### src/rtl/prom_boot_pkg.sv
// prom_boot_pkg: shared widths, FSM encoding and PROM address helper for the boot loader.
`default_nettype none

package prom_boot_pkg;

    localparam int PROM_AW        = 9;
    localparam int PROM_DW        = 8;
    localparam int UWORD_W        = 48;
    localparam int BYTES_PER_WORD = 6;
    localparam int CM_AW          = 14;

    localparam logic [2:0] S_IDLE    = 3'd0;
    localparam logic [2:0] S_FETCH   = 3'd1;
    localparam logic [2:0] S_CAPTURE = 3'd2;
    localparam logic [2:0] S_EMIT    = 3'd3;
    localparam logic [2:0] S_FINISH  = 3'd4;

    // 6*word + lane, computed with shifts so every term stays PROM_AW bits wide
    function automatic logic [PROM_AW-1:0] byte_addr(input logic [PROM_AW-1:0] word,
                                                     input logic [2:0]         lane);
        return (word << 2) + (word << 1) + {6'b000000, lane};
    endfunction

endpackage

`default_nettype wire

### src/rtl/prom_byte_fetch.sv
// prom_byte_fetch: drives PROM address/CE for one byte access and times the ACCESS_CYCLES wait.
`default_nettype none

module prom_byte_fetch
    import prom_boot_pkg::*;
#(
    parameter int ACCESS_CYCLES = 2
) (
    input  logic               clk,
    input  logic               reset_n,
    input  logic               req,
    input  logic [PROM_AW-1:0] req_addr,
    input  logic [PROM_DW-1:0] prom_d,
    output logic [PROM_AW-1:0] prom_a,
    output logic               prom_ce_n,
    output logic               wait_done,
    output logic               byte_valid,
    output logic [PROM_DW-1:0] byte_data
);

    localparam logic [3:0] C_PRE  = 4'(ACCESS_CYCLES - 1);
    localparam logic [3:0] C_LAST = 4'(ACCESS_CYCLES);

    logic       active;
    logic [3:0] cnt;

    // cnt 0..ACCESS_CYCLES-1 is the wait, cnt == ACCESS_CYCLES is the sample clock
    always_ff @(posedge clk or negedge reset_n) begin
        if (!reset_n) begin
            prom_a    <= '0;
            prom_ce_n <= 1'b1;
            active    <= 1'b0;
            cnt       <= '0;
        end else if (req) begin
            prom_a    <= req_addr;
            prom_ce_n <= 1'b0;
            active    <= 1'b1;
            cnt       <= '0;
        end else if (active) begin
            if (cnt == C_LAST) begin
                prom_ce_n <= 1'b1;
                active    <= 1'b0;
                cnt       <= '0;
            end else begin
                cnt <= cnt + 4'd1;
            end
        end
    end

    assign wait_done  = active && (cnt == C_PRE);
    assign byte_valid = active && (cnt == C_LAST);
    assign byte_data  = prom_d;

endmodule

`default_nettype wire

### src/rtl/prom_boot_reader.sv
// prom_boot_reader: loads NUM_WORDS 48-bit words from a byte-wide PROM into control memory.
// Optional PROM_CHECKSUM_EN adds an 8-bit checksum over all bytes plus PROM byte 511.
`default_nettype none

module prom_boot_reader
    import prom_boot_pkg::*;
#(
    parameter int ACCESS_CYCLES = 2,
    parameter int NUM_WORDS     = 85
) (
    input  logic               clk,
    input  logic               reset_n,
    input  logic               start,
    output logic [PROM_AW-1:0] prom_a,
    output logic               prom_ce_n,
    input  logic [PROM_DW-1:0] prom_d,
    output logic               wr_valid,
    input  logic               wr_ready,
    output logic [CM_AW-1:0]   wr_addr,
    output logic [UWORD_W-1:0] wr_data,
    output logic               busy,
    output logic               done,
    output logic               csum_ok
);

    localparam logic [CM_AW-1:0] LAST_WORD = CM_AW'(NUM_WORDS - 1);
    localparam logic [2:0]       LAST_BYTE = 3'(BYTES_PER_WORD - 1);
`ifdef PROM_CHECKSUM_EN
    localparam bit HAS_CSUM = 1'b1;
`else
    localparam bit HAS_CSUM = 1'b0;
`endif

    logic [2:0]         state;
    logic [2:0]         byte_cnt;
    logic [CM_AW-1:0]   word_cnt;
    logic               fetch_req;
    logic [PROM_AW-1:0] fetch_addr;
    logic               wait_done;
    logic               byte_valid;
    logic [PROM_DW-1:0] byte_data;
    logic               csum_rd;
    logic               csum_pass;

    assign wr_valid = (state == S_EMIT);
    assign wr_addr  = word_cnt;

    // Launch a byte access on every transition into FETCH
    always_comb begin
        fetch_req  = 1'b0;
        fetch_addr = '0;
        case (state)
            S_IDLE: begin
                fetch_req = start;
            end
            S_CAPTURE: begin
                if (byte_valid && !csum_rd && byte_cnt != LAST_BYTE) begin
                    fetch_req  = 1'b1;
                    fetch_addr = byte_addr(word_cnt[PROM_AW-1:0], byte_cnt + 3'd1);
                end
            end
            S_EMIT: begin
                if (wr_ready) begin
                    if (word_cnt != LAST_WORD) begin
                        fetch_req  = 1'b1;
                        fetch_addr = byte_addr(word_cnt[PROM_AW-1:0] + 9'd1, 3'd0);
                    end else if (HAS_CSUM) begin
                        fetch_req  = 1'b1;
                        fetch_addr = '1;
                    end
                end
            end
            default: ;
        endcase
    end

    prom_byte_fetch #(
        .ACCESS_CYCLES(ACCESS_CYCLES)
    ) u_fetch (
        .clk       (clk),
        .reset_n   (reset_n),
        .req       (fetch_req),
        .req_addr  (fetch_addr),
        .prom_d    (prom_d),
        .prom_a    (prom_a),
        .prom_ce_n (prom_ce_n),
        .wait_done (wait_done),
        .byte_valid(byte_valid),
        .byte_data (byte_data)
    );

`ifdef PROM_CHECKSUM_EN
    logic [7:0] sum;

    always_ff @(posedge clk or negedge reset_n) begin
        if (!reset_n) begin
            sum     <= '0;
            csum_rd <= 1'b0;
        end else if (state == S_IDLE && start) begin
            sum     <= '0;
            csum_rd <= 1'b0;
        end else begin
            if (state == S_CAPTURE && byte_valid)
                sum <= sum + byte_data;
            if (state == S_EMIT && wr_ready && word_cnt == LAST_WORD)
                csum_rd <= 1'b1;
        end
    end

    assign csum_pass = ((sum + byte_data) == 8'd0);
`else
    assign csum_rd   = 1'b0;
    assign csum_pass = 1'b1;
`endif

    always_ff @(posedge clk or negedge reset_n) begin
        if (!reset_n) begin
            state    <= S_IDLE;
            byte_cnt <= '0;
            word_cnt <= '0;
            wr_data  <= '0;
            busy     <= 1'b0;
            done     <= 1'b0;
            csum_ok  <= 1'b0;
        end else begin
            done <= 1'b0;
            case (state)
                S_IDLE: begin
                    if (start) begin
                        byte_cnt <= '0;
                        word_cnt <= '0;
                        busy     <= 1'b1;
                        csum_ok  <= 1'b0;
                        state    <= S_FETCH;
                    end
                end
                S_FETCH: begin
                    if (wait_done)
                        state <= S_CAPTURE;
                end
                S_CAPTURE: begin
                    if (byte_valid) begin
                        if (csum_rd) begin
                            csum_ok <= csum_pass;
                            done    <= 1'b1;
                            state   <= S_FINISH;
                        end else begin
                            wr_data[{byte_cnt, 3'b000} +: PROM_DW] <= byte_data;
                            if (byte_cnt != LAST_BYTE) begin
                                byte_cnt <= byte_cnt + 3'd1;
                                state    <= S_FETCH;
                            end else begin
                                state <= S_EMIT;
                            end
                        end
                    end
                end
                S_EMIT: begin
                    if (wr_ready) begin
                        if (word_cnt != LAST_WORD) begin
                            word_cnt <= word_cnt + 14'd1;
                            byte_cnt <= '0;
                            state    <= S_FETCH;
                        end else if (HAS_CSUM) begin
                            state <= S_FETCH;
                        end else begin
                            csum_ok <= 1'b1;
                            done    <= 1'b1;
                            state   <= S_FINISH;
                        end
                    end
                end
                S_FINISH: begin
                    busy  <= 1'b0;
                    state <= S_IDLE;
                end
                default: state <= S_IDLE;
            endcase
        end
    end

endmodule

`default_nettype wire

### config.mk
export PLATFORM = ihp-sg13g2
export DESIGN_NAME = prom_boot_reader
export DESIGN_NICKNAME = d
export VERILOG_FILES = /design/src/rtl/prom_boot_pkg.sv /design/src/rtl/prom_byte_fetch.sv /design/src/rtl/prom_boot_reader.sv
export SDC_FILE = /design/constraint.sdc
export NUM_CORES = 1
export LEC_CHECK = 0
export BUFFER_PORTS_ARGS = -buffer_cell sg13g2_buf_2
export CAP_MARGIN = 10
export CORE_UTILIZATION = 51
export DETAILED_ROUTE_END_ITERATION = 16
export GPL_ROUTABILITY_DRIVEN = 0
export GPL_TIMING_DRIVEN = 0
export PLACE_DENSITY = 0.78
export RECOVER_POWER = 100
export SYNTH_ARGS = -nofsm -noshare
export SYNTH_HDL_FRONTEND = slang
export SYNTH_HIERARCHICAL = 1
export SYNTH_SLANG_ARGS = --single-unit
### constraint.sdc
create_clock -name clk -period 1.5 [get_ports clk]
set_clock_uncertainty 0.05 [all_clocks]
set_input_delay 0.075 -clock clk [delete_from_list [all_inputs] [get_ports clk]]
set_output_delay 0.075 -clock clk [all_outputs]
set_load 0.03 [all_outputs]
### ihp-sg13g2_excerpts/config.mk
# Some lines of ihp-sg13g2/config.mk
# A value set with ?= is a default, which the design's own settings replace.
export DONT_USE_CELLS += \
sg13g2_lgcp_1 \
sg13g2_sighold \
sg13g2_slgcp_1 \
sg13g2_dfrbp_2
export IO_PLACER_V ?= Metal2
export IO_PLACER_H ?= Metal3
export CORE_MARGIN ?= 17.5
export PLACE_DENSITY ?= 0.65
export MIN_ROUTING_LAYER    ?= Metal2
export MAX_ROUTING_LAYER    ?= Metal5
### ihp-sg13g2_excerpts/tech.lef
# Some lines of ihp-sg13g2/lef/sg13g2_tech.lef
LAYER Metal1
  TYPE ROUTING ;
  DIRECTION HORIZONTAL ;
  PITCH 0.42 ;
  WIDTH 0.16 ;
END Metal1
LAYER Metal2
  TYPE ROUTING ;
  DIRECTION VERTICAL ;
  PITCH 0.48 ;
  WIDTH 0.20 ;
END Metal2
LAYER Metal3
  TYPE ROUTING ;
  DIRECTION HORIZONTAL ;
  PITCH 0.42 ;
  WIDTH 0.20 ;
END Metal3
LAYER Metal4
  TYPE ROUTING ;
  DIRECTION VERTICAL ;
  PITCH 0.48 ;
  WIDTH 0.20 ;
END Metal4
LAYER Metal5
  TYPE ROUTING ;
  DIRECTION HORIZONTAL ;
  PITCH 0.42 ;
  WIDTH 0.20 ;
END Metal5
# Some lines of ihp-sg13g2/lef/sg13g2_stdcell.lef
SITE CoreSite
  CLASS CORE ;
  SIZE 0.48 BY 3.78 ;
END CoreSite
### ihp-sg13g2_excerpts/setRC.tcl
# Some lines of ihp-sg13g2/setRC.tcl
# kohm/um and pF/um, for estimates until the routed wires are extracted.
set_layer_rc -layer Metal2 -resistance 2.53519E-03 -capacitance 1.69121E-04
set_layer_rc -layer Metal3 -resistance 1.54329E-03 -capacitance 1.82832E-04
set_layer_rc -layer Metal4 -resistance 6.31424E-04 -capacitance 1.66454E-04
set_layer_rc -layer Metal5 -resistance 6.84051E-04 -capacitance 8.57431E-05
set_wire_rc -signal -resistance 2.07259E-03 -capacitance 1.73072E-04
set_wire_rc -clock -resistance 2.48603E-03 -capacitance 1.44812E-04
### ihp-sg13g2_excerpts/cells.lib
/* Excerpt of the cell library that the flow read, with its values unchanged. Cells: for some kinds
   of gate, the type with the most instances after synthesis of run 1. It also covers part of the
   worst setup path after synthesis of run 1. Some of that path's arcs have their delay table, in
   full. Of an arc's conditions, only those that set its delay on the path are kept. Further tables
   are examples, with their first few index points only. Other cells, attributes and tables are
   omitted. */
/* ihp-sg13g2/lib/sg13g2_stdcell_typ_1p20V_25C.lib */
library (sg13g2_stdcell_typ_1p20V_25C) {
  delay_model : table_lookup;
  capacitive_load_unit (1,pf);
  leakage_power_unit : "1pW";
  time_unit : "1ns";
  voltage_unit : "1V";
  input_threshold_pct_fall : 50;
  input_threshold_pct_rise : 50;
  nom_temperature : 25;
  nom_voltage : 1.2;
  output_threshold_pct_fall : 50;
  output_threshold_pct_rise : 50;
  slew_lower_threshold_pct_fall : 20;
  slew_lower_threshold_pct_rise : 20;
  slew_upper_threshold_pct_fall : 80;
  slew_upper_threshold_pct_rise : 80;
  operating_conditions (sg13g2_stdcell_typ_1p20V_25C) {
    process : 1;
    temperature : 25;
    voltage : 1.2;
  }
  lu_table_template (TIMING_DELAY_7x7ds1) {
    variable_1 : input_net_transition;
    variable_2 : total_output_net_capacitance;
  }
  power_lut_template (passive_POWER_7x1ds1) {
    variable_1 : input_transition_time;
  }
  cell (sg13g2_dfrbpq_1) {
    area : 48.9888;
    cell_leakage_power : 510.516;
    pin (Q) {
      direction : "output";
      function : "IQ";
      timing () {
        related_pin : "CLK";
        timing_sense : non_unate;
        timing_type : rising_edge;
        cell_rise (TIMING_DELAY_7x7ds1) {
          index_1 ("0.0186, 0.0966, 0.174, 0.3294, 0.6408, 1.263, 2.5074");
          index_2 ("0.001, 0.0234, 0.039, 0.0648, 0.108, 0.18, 0.3");
          values ( \
            "0.156312, 0.221556, 0.264872, 0.336742, 0.456284, 0.655461, 0.98727", \
            "0.193883, 0.259702, 0.303134, 0.374646, 0.494267, 0.693571, 1.02603", \
            "0.219552, 0.28525, 0.328671, 0.400172, 0.519756, 0.718981, 1.05283", \
            "0.258003, 0.323679, 0.367198, 0.438686, 0.558207, 0.75734, 1.0894", \
            "0.313349, 0.378983, 0.422406, 0.494019, 0.613563, 0.812697, 1.14462", \
            "0.389671, 0.455303, 0.498808, 0.570266, 0.689911, 0.889149, 1.22102", \
            "0.492522, 0.55849, 0.601935, 0.673454, 0.793027, 0.992345, 1.32417" \
          );
        }
      }
    }
    pin (CLK) {
      direction : "input";
      capacitance : 0.00276968;
      internal_power () {
        rise_power (passive_POWER_7x1ds1) {
          index_1 ("0.0186, 0.0966, 0.174");
          values ( \
            "0.0110468, 0.0106605, 0.0106869" \
          );
        }
      }
    }
    pin (D) {
      direction : "input";
      capacitance : 0.00141962;
    }
    pin (RESET_B) {
      direction : "input";
      capacitance : 0.00508666;
    }
    ff (IQ,IQN) {
      clear : "RESET_B'";
      clocked_on : "CLK";
      next_state : "D";
    }
  }
  cell (sg13g2_mux2_1) {
    area : 18.144;
    cell_leakage_power : 246.339;
    pin (X) {
      direction : "output";
      function : "(!S*A0)+(S*A1)";
      timing () {
        related_pin : "S";
        timing_sense : negative_unate;
        timing_type : combinational;
        when : "(A0 * !A1)";
        cell_rise (TIMING_DELAY_7x7ds1) {
          index_1 ("0.0186, 0.0966, 0.174, 0.3294, 0.6408, 1.263, 2.5074");
          index_2 ("0.001, 0.0234, 0.039, 0.0648, 0.108, 0.18, 0.3");
          values ( \
            "0.115562, 0.184804, 0.228487, 0.300162, 0.420002, 0.619189, 0.950864", \
            "0.148863, 0.218209, 0.261906, 0.333675, 0.453421, 0.652689, 0.984593", \
            "0.169573, 0.238893, 0.282511, 0.354227, 0.473924, 0.673092, 1.00505", \
            "0.198968, 0.268352, 0.312032, 0.383808, 0.503451, 0.702602, 1.03451", \
            "0.239616, 0.309238, 0.352924, 0.424786, 0.544443, 0.743686, 1.07545", \
            "0.291374, 0.361519, 0.405289, 0.477068, 0.596893, 0.796155, 1.12786", \
            "0.354329, 0.426147, 0.46997, 0.541779, 0.661602, 0.861093, 1.19323" \
          );
        }
      }
    }
    pin (A0) {
      direction : "input";
      capacitance : 0.00278055;
    }
    pin (A1) {
      direction : "input";
      capacitance : 0.00288461;
    }
    pin (S) {
      direction : "input";
      capacitance : 0.00505031;
    }
  }
  cell (sg13g2_nor2_1) {
    area : 7.2576;
    cell_leakage_power : 82.9235;
    pin (Y) {
      direction : "output";
      function : "!(A+B)";
      timing () {
        related_pin : "B";
        timing_sense : negative_unate;
        timing_type : combinational;
        cell_fall (TIMING_DELAY_7x7ds1) {
          index_1 ("0.0186, 0.0966, 0.174, 0.3294, 0.6408, 1.263, 2.5074");
          index_2 ("0.001, 0.0234, 0.039, 0.0648, 0.108, 0.18, 0.3");
          values ( \
            "0.0219387, 0.0737406, 0.108211, 0.165142, 0.260506, 0.419373, 0.68405", \
            "0.0431965, 0.119781, 0.157191, 0.215366, 0.310773, 0.469518, 0.734276", \
            "0.0545436, 0.154157, 0.198188, 0.261703, 0.359724, 0.518755, 0.783124", \
            "0.0688692, 0.205559, 0.262306, 0.339533, 0.449556, 0.615191, 0.880689", \
            "0.0873237, 0.280785, 0.358076, 0.459941, 0.597672, 0.790102, 1.0737", \
            "0.10902, 0.384406, 0.495475, 0.63532, 0.822689, 1.06863, 1.40788", \
            "0.131103, 0.515321, 0.67762, 0.882984, 1.14255, 1.48329, 1.92656" \
          );
        }
      }
    }
    pin (A) {
      direction : "input";
      capacitance : 0.00304068;
    }
    pin (B) {
      direction : "input";
      capacitance : 0.00291906;
    }
  }
  cell (sg13g2_o21ai_1) {
    area : 9.072;
    cell_leakage_power : 126.64;
    pin (Y) {
      direction : "output";
      function : "!((A1+A2)*B1)";
    }
    pin (A1) {
      direction : "input";
      capacitance : 0.00337155;
    }
    pin (A2) {
      direction : "input";
      capacitance : 0.0033406;
    }
    pin (B1) {
      direction : "input";
      capacitance : 0.00320963;
    }
  }
}
# Use of the excerpt's cells after synthesis of run 1
[synth_cells_by_type]
columns = ["cell_type", "count", "total_area_um2"]
rows = [
  ["dfrbpq_1", 86, 4213.0],
  ["mux2_1", 61, 1106.8],
  ["nor2_1", 39, 283.0],
  ["o21ai_1", 37, 335.7],
  ["types not in the excerpt (27)", 225, 2222.3],
  ["total", 448, 8160.9],
]

# Worst setup path after synthesis of run 1, arc by arc
# No wires, ideal clock.
[synth_path_start]
path_type = "reg-to-reg"
launch_clk_at_ns = 0.0000
[synth_path_arcs]
columns = ["cell_type", "arc", "edges", "input_transition_ns", "load_pF", "arc_delay_ns", "t_out_ns"]
rows = [
  ["dfrbpq_1", "CLK->Q", "rise->rise", 0.0000, 0.0327, 0.2382, 0.2382],
  ["buf_2", "A->X", "rise->rise", 0.1402, 0.0295, 0.1520, 0.3902],
  ["inv_1", "A->Y", "rise->fall", 0.0733, 0.0150, 0.0777, 0.4679],
  ["nor4_1", "A->Y", "fall->rise", 0.0606, 0.0054, 0.1825, 0.6504],
  ["and3_1", "A->X", "rise->rise", 0.1633, 0.0180, 0.2005, 0.8509],
  ["nor2_1", "B->Y", "rise->fall", 0.0912, 0.0033, 0.0493, 0.9002],
  ["o21ai_1", "A1->Y", "fall->rise", 0.0319, 0.0081, 0.1218, 1.0220],
  ["inv_1", "A->Y", "rise->fall", 0.1165, 0.0226, 0.1236, 1.1456],
  ["buf_2", "A->X", "fall->fall", 0.0916, 0.0396, 0.1478, 1.2934],
  ["mux2_1", "S->X", "fall->rise", 0.0724, 0.0014, 0.1398, 1.4332],
]
[synth_capture]
t_arrival_ns = 1.4332
required_ns = 1.3317
slack_ns = -0.1015

==> metrics, run 1 <==
CTS Buffer Depth 2; 1st-iter DRT viols just over 300; count of final setup violators 26; via count roughly 4100; worst skew pair latency between 0.3 and 0.4 ns; commonest non-fill, non-tap cell in the layout buf_1; Metal2 WL roughly 9600 um; die footprint approximately 26000 um2; CP max FO 6; detailed placer's ending HPWL between 10000 and 15000 um; CTS clk-pin slew, worst paths 0.04 ns; Post-Place Worst Slack -0.527 ns; Final Cell Area ~11000 um2; min-delay worst type in -> async; worst setup margin -0.111 ns; top cells by area, synth dfrbpq_1 52%, mux2_1 14%, o21ai_1 4.1%; Final Net Count approximately 660; TritonCTS clock tree done; worst reg-to-reg setup slack -0.11 ns; share of layout cells above drive strength 1 ~18%; Via density about 6.2; Initial Util about half; die width 162 um; biggest area consumer among synthesized cells dfrbpq_1; most frequent cells in the layout 157 x buf_1, 75 x dfrbpq_1, 61 x mux2_1; RSZ-0062 raised after global routing true; max_slew headroom between 80% and 90%; drt total wl about 19000 um; Worst EP arrival 1.77 ns; TAP cells 0; VDD IR max ~15 mV; placed inst area about 9000 um2; ANT nets after route 0; # DRC 0; I/O Pins 88; status finished with violations; WL/cell about 28 um; FP Rows 33; Total GRT Usage roughly a tenth; launching point of the worst reg2reg path wr_addr[1]; Pwr Total a little under 0.007 W; Metal4 Wirelength 764 um; Max Freq 0.621 GHz; Slew Limit Fails 0; CTS root buf buf_4; CORE AREA ~16000 um2; WHS around 0.074 ns; antenna cells 0; global route overflow 0; max_cap viols 0; Critical Path Source wr_addr[1]; number of antenna violations at the first check in global routing 0; Data required, critical path ~1.7 ns; Post-Syn Area slightly above 8000 um2; critical path class reg -> reg; register area share after synthesis approximately half; die boundary height ~160 um; Worst Setup EP u_fetch/prom_a[8]; post-layout minimum cycle time around 1.6 ns; R2R cell count 11; Pleak between 400 and 500 nW; Synth top area share roughly half; Metal3 routed WL roughly 8200 um; Gate Count Post-Synth about 450; Top FF cell, synth dfrbpq_1; post-layout util 67.0%; largest net degree at the start of global routing 17; CTS Buf Count 17; global-route wire length before repair 28200 um; Sink Count between 80 and 90; worst slew pin tran 0.326 ns; vias in the first global route 3992; max-fanout violation count 1; worst r2r dst u_fetch/prom_a[8]; Post-Synthesis Net Count 460; Power Density between 600 and 700 nW/um2; failing checks max-fanout violations, negative setup slack; synthesis-to-finish area growth 29.4%; Worst setup SP type register; CP endpoint kind register; Clock H-tree levels 4; fin crit share 107%; post-synthesis cell type count 31; YS warnings 4; Yosys reg bits between 80 and 90; Post-Syn Area per Cell between 15 and 20 um2; drt pass-1 iters 4; port bufs 79; final number of hold-violating endpoints 0
## through the flow
step | TNS, ns | std cells
after global routing | -4.00 | 656
after global placement | -13.20 | 527
after CTS | -0.136 | 636
after detailed placement | -20.89 | 566
after floorplan | 0 | 448
final | -1.36 | 656
## cell families (layout without fill, tap and decap cells)
kind of cell	count (synthesis)	count (layout)	share of synthesized area [%]
compound gates	81	81	9.91
xor+xnor	13	13	2.31
mux	61	61	13.6
buf+inv	56	264	5.67
simple gates	151	151	16.9
flops	86	86	51.6
## routing by layer
metal,GRT usage [%],up-vias,share of wire (%)
Metal3,14.3,142,44
Metal4,0.347,0,4.1
Metal5,0,-,0
Metal1,-,2041,-
Metal2,24.6,1915,52
## worst min path at each step
| stage | startpoint | endpoint | slack, ns | depth (start not counted) |
|---|---|---|---|---|
| 2_1_floorplan | reset_n | busy | 0.12 | 0 |
| 3_3_place_gp | busy | busy | 0.23 | 2 |
| 3_5_place_dp | busy | busy | 0.24 | 2 |
| 4_1_cts | reset_n | wr_addr[3] | 0.05 | 2 |
| 5_1_grt | reset_n | wr_addr[3] | 0.08 | 2 |
| 6_report | reset_n | wr_data[32] | 0.07 | 2 |
## registers in the layout, summed over array words and instances (netlist names)
signal / count
busy: 1
byte_cnt: 3
csum_ok: 1
done: 1
state: 3
u_fetch/active: 1
u_fetch/cnt: 4
u_fetch/prom_a: 9
u_fetch/prom_ce_n: 1
wr_addr: 14
wr_data: 48
## report_power, final
| group | internal (W) | switching (W) |
|---|---|---|
| combinational | 0.000852 | 0.00102 |
| clock | 0.000854 | 0.000624 |
| sequential | 0.00346 | 0.000114 |
## cells in the mapped netlist, types with 9 or more instances
cell and number:
nor2_1 39, xnor2_1 10, nand2_1 29, o21ai_1 37, nor2b_1 9, a21o_1 9
dfrbpq_1 86, inv_1 21, buf_1 23, mux2_1 61, a21oi_1 22, nand3_1 22
## layout make-up
| class | count | area [um2] |
|---|---|---|
| Clock inverter | 10 | 54.4 |
| Inverter | 21 | 129 |
| Fill cell | 754 | 5190 |
| Multi-Input combinational cell | 306 | 3610 |
| Timing Repair Buffer | 183 | 1810 |
| Sequential cell | 86 | 4230 |
| Buffer | 29 | 299 |
| Clock buffer | 21 | 421 |
## repair_timing
item | CTS | global route
setup buffers | 35 | 23
cloned | 0 | 0
hold endpoints to repair | 51 | 0
hold buffers | 10 | 0
pin swaps | 26 | 29
resized for setup | 73 | 37
setup endpoints to repair | 78 | 67
## critical path, cell delays in order, from the launching register on
cell and delay [ns]:
dfrbpq_2 0.20, buf_8 0.08, nand2b_1 0.11, nor4_2 0.20, and3_2 0.20, buf_8 0.08, nor2_2 0.03, o21ai_1 0.15
inv_2 0.08, buf_1 0.10, buf_8 0.09, mux2_1 0.13
(Power assumes the default switching activity.)
==> inputs of run 2 (changes only) <==
--- a/config.mk
+++ b/config.mk
@@ -7,12 +7,14 @@
 export LEC_CHECK = 0
 export BUFFER_PORTS_ARGS = -buffer_cell sg13g2_buf_2
 export CAP_MARGIN = 10
-export CORE_UTILIZATION = 51
+export CORE_MARGIN = 22
+export CORE_UTILIZATION = 56
 export DETAILED_ROUTE_END_ITERATION = 16
 export GPL_ROUTABILITY_DRIVEN = 0
 export GPL_TIMING_DRIVEN = 0
-export PLACE_DENSITY = 0.78
+export PLACE_DENSITY = 0.82
 export RECOVER_POWER = 100
+export SKIP_CTS_REPAIR_TIMING = 1
 export SYNTH_ARGS = -nofsm -noshare
 export SYNTH_HDL_FRONTEND = slang
 export SYNTH_HIERARCHICAL = 1
==> constraint.sdc (replaced) <==
create_clock -name clk -period 1.7 [get_ports clk]
set_clock_uncertainty 0.05 [all_clocks]
set_input_delay 0.085 -clock clk [delete_from_list [all_inputs] [get_ports clk]]
set_output_delay 0.085 -clock clk [all_outputs]
set_load 0.03 [all_outputs]
==> run 2 against run 1 <==
  * The flow finishes with violations (max-fanout violations)
  * Critical endpoint is now u_fetch/prom_a[4]
  * Clock-buffer cell count down 4
  * Worst setup slack gained 0.12 ns
  * Cell count shrank 4.3%
  * Die area up 4.0%
  * Combinational power fell by 20%
  * Worst hold slack improved by 0.024 ns
  * Largest power group unchanged
  * Core utilization up 4.6 points
  * Global-route usage decreased by 0.74 points
  * Critical path depth up 1
==> metrics, run 2 (synthesized netlist as in run 1, its figures left out) <==
CTS Buffer Depth 2; FP Rows 31; antenna cells 0; drt pass-1 iters 5; CP endpoint kind register; 1st-iter DRT viols 331; Clock H-tree levels 4; worst slew pin tran 0.429 ns; max-fanout violation count 1; CTS Buf Count 17; crit path buf inv count 5; Final Net Count around 630; count of final setup violators 0; final number of hold-violating endpoints 0; synthesis-to-finish area growth 23.9%; VDD IR max 11.6 mV; worst setup margin between 0.008 and 0.009 ns; via count 4121; TAP cells 0; Cells after DPL 566; Metal2 WL 9260 um; max reg flops 48; Crit-path slowest cell nor4_2; critical path's most frequent cell buf_8; most frequent cells in the layout 139 x buf_1, 83 x dfrbpq_1, 61 x mux2_1; CTS root buf buf_4; Worst path top cell family by delay simple AND/OR/NAND/NOR gates; final cell count without fillers about 630; port bufs 79; Slew Limit Fails 0; Total GRT Usage between 8 and 9%; CTS clk-pin slew, worst paths ~0.040 ns; CORE AREA between 10000 and 15000 um2; RSZ-0062 raised after global routing true; fin crit share about 100%; TritonCTS clock tree done; failing checks max-fanout violations; post-layout minimum cycle time about 1.7 ns; max_cap viols 0; global-route wire length before repair about 27000 um; commonest non-fill, non-tap cell in the layout buf_1; Worst setup SP type register; share of layout cells above drive strength 1 13.5%; sequence of cells on the critical path buf_8 -> buf_8 -> nand2b_2 -> nor4_2 -> and3_2 -> buf_1 -> nor2_2 -> buf_2 -> buf_4 -> nand2_1 -> o21ai_1 -> mux2_1; Metal3 routed WL approximately 8000 um; Final Cell Area 10100 um2; Initial Util roughly 58%; Data required, critical path 1.86 ns; Worst EP arrival 1.86 ns; global route overflow 0; largest net degree at the start of global routing 17; number of antenna violations at the first check in global routing 0; die boundary height 165 um; CP max FO 8; I/O Pins between 80 and 90; WL/cell just under 30 um; Biggest register wr_data; Metal4 Wirelength about 960 um; Largest stage delay, worst path 0.23 ns; ANT nets after route 0; Sink Count 86; # DRC 0; die width ~160 um; WHS a little under 0.1 ns; Pleak 320 nW; detailed placer's ending HPWL roughly 13000 um; Max Freq 0.591 GHz; vias in the first global route 3875; drt total wl roughly 18000 um; Power Density 585 nW/um2; min-delay worst type in -> async; critical path class reg -> reg; worst skew pair latency about 0.33 ns; placed inst area a little over 9000 um2; Via density 6.56; status finished with violations; post-layout util between 70 and 80%; Post-Place Worst Slack -0.499 ns; max_slew headroom 82.9%; die footprint 27100 um2
-- run 2: cell types whose count changed in the layout (fill, tap and decap cells not counted), moves of 2 or more --
cell      previous run  this run
nor3_2               3         1
nor3_1               6         8
inv_1               25        27
dfrbpq_2            11         3
nor2_1              31        38
dfrbpq_1            75        83
nor2_2               9         2
buf_1              157       139
buf_8               38        27
-- run 2: power breakdown --
part           internal [W]  switching, W
Sequential          0.00305     0.0000941
Clock              0.000727      0.000548
Combinational      0.000642      0.000854
-- run 2: through the flow --
stage,TNS (ns),total power (W)
after floorplan,0,0.00406
after global placement,-2.49,0.00441
after detailed placement,-8.69,0.00449
after CTS,-9.42,0.00576
after global routing,-0.335,0.00613
final,0,0.00592
-- run 2: layout make-up --
cell class	count	area, um2
Buffer	35	372
Fill cell	645	4010
Inverter	21	122
Clock inverter	10	54.4
Timing Repair Buffer	153	1390
Sequential cell	86	4220
Multi-Input combinational cell	306	3560
Clock buffer	17	392
-- run 2: worst paths after layout --
check                      startpoint           endpoint  slack [ns]  cells past startpoint
setup reg to reg           wr_addr[1]  u_fetch/prom_a[4]       0.008                     12
hold / removal                reset_n         wr_addr[5]         0.1                      2
max in group asynchronous     reset_n         wr_addr[7]        0.90                      4
hold reg to reg                  busy               busy        0.25                      2
setup / recovery           wr_addr[1]  u_fetch/prom_a[4]       0.008                     12
min in group clk                 busy               busy        0.25                      2
-- run 2: per-layer routing --
| metal | share of wire (%) | vias to the layer above | track usage [%] |
|---|---|---|---|
| Metal1 | - | 1984 | - |
| Metal2 | 51 | 1931 | 22.8 |
| Metal3 | 44 | 199 | 13.3 |
| Metal4 | 5.2 | 7 | 0.137 |
| Metal5 | 0.14 | - | 0 |
-- run 2: worst reg2reg max path: stages, from the launching register on --
cell and delay (ns):
dfrbpq_2 0.20, buf_8 0.08, buf_8 0.08, nand2b_2 0.11, nor4_2 0.23, and3_2 0.23, buf_1 0.09, nor2_2 0.05
buf_2 0.09, buf_4 0.11, nand2_1 0.04, o21ai_1 0.09, mux2_1 0.14
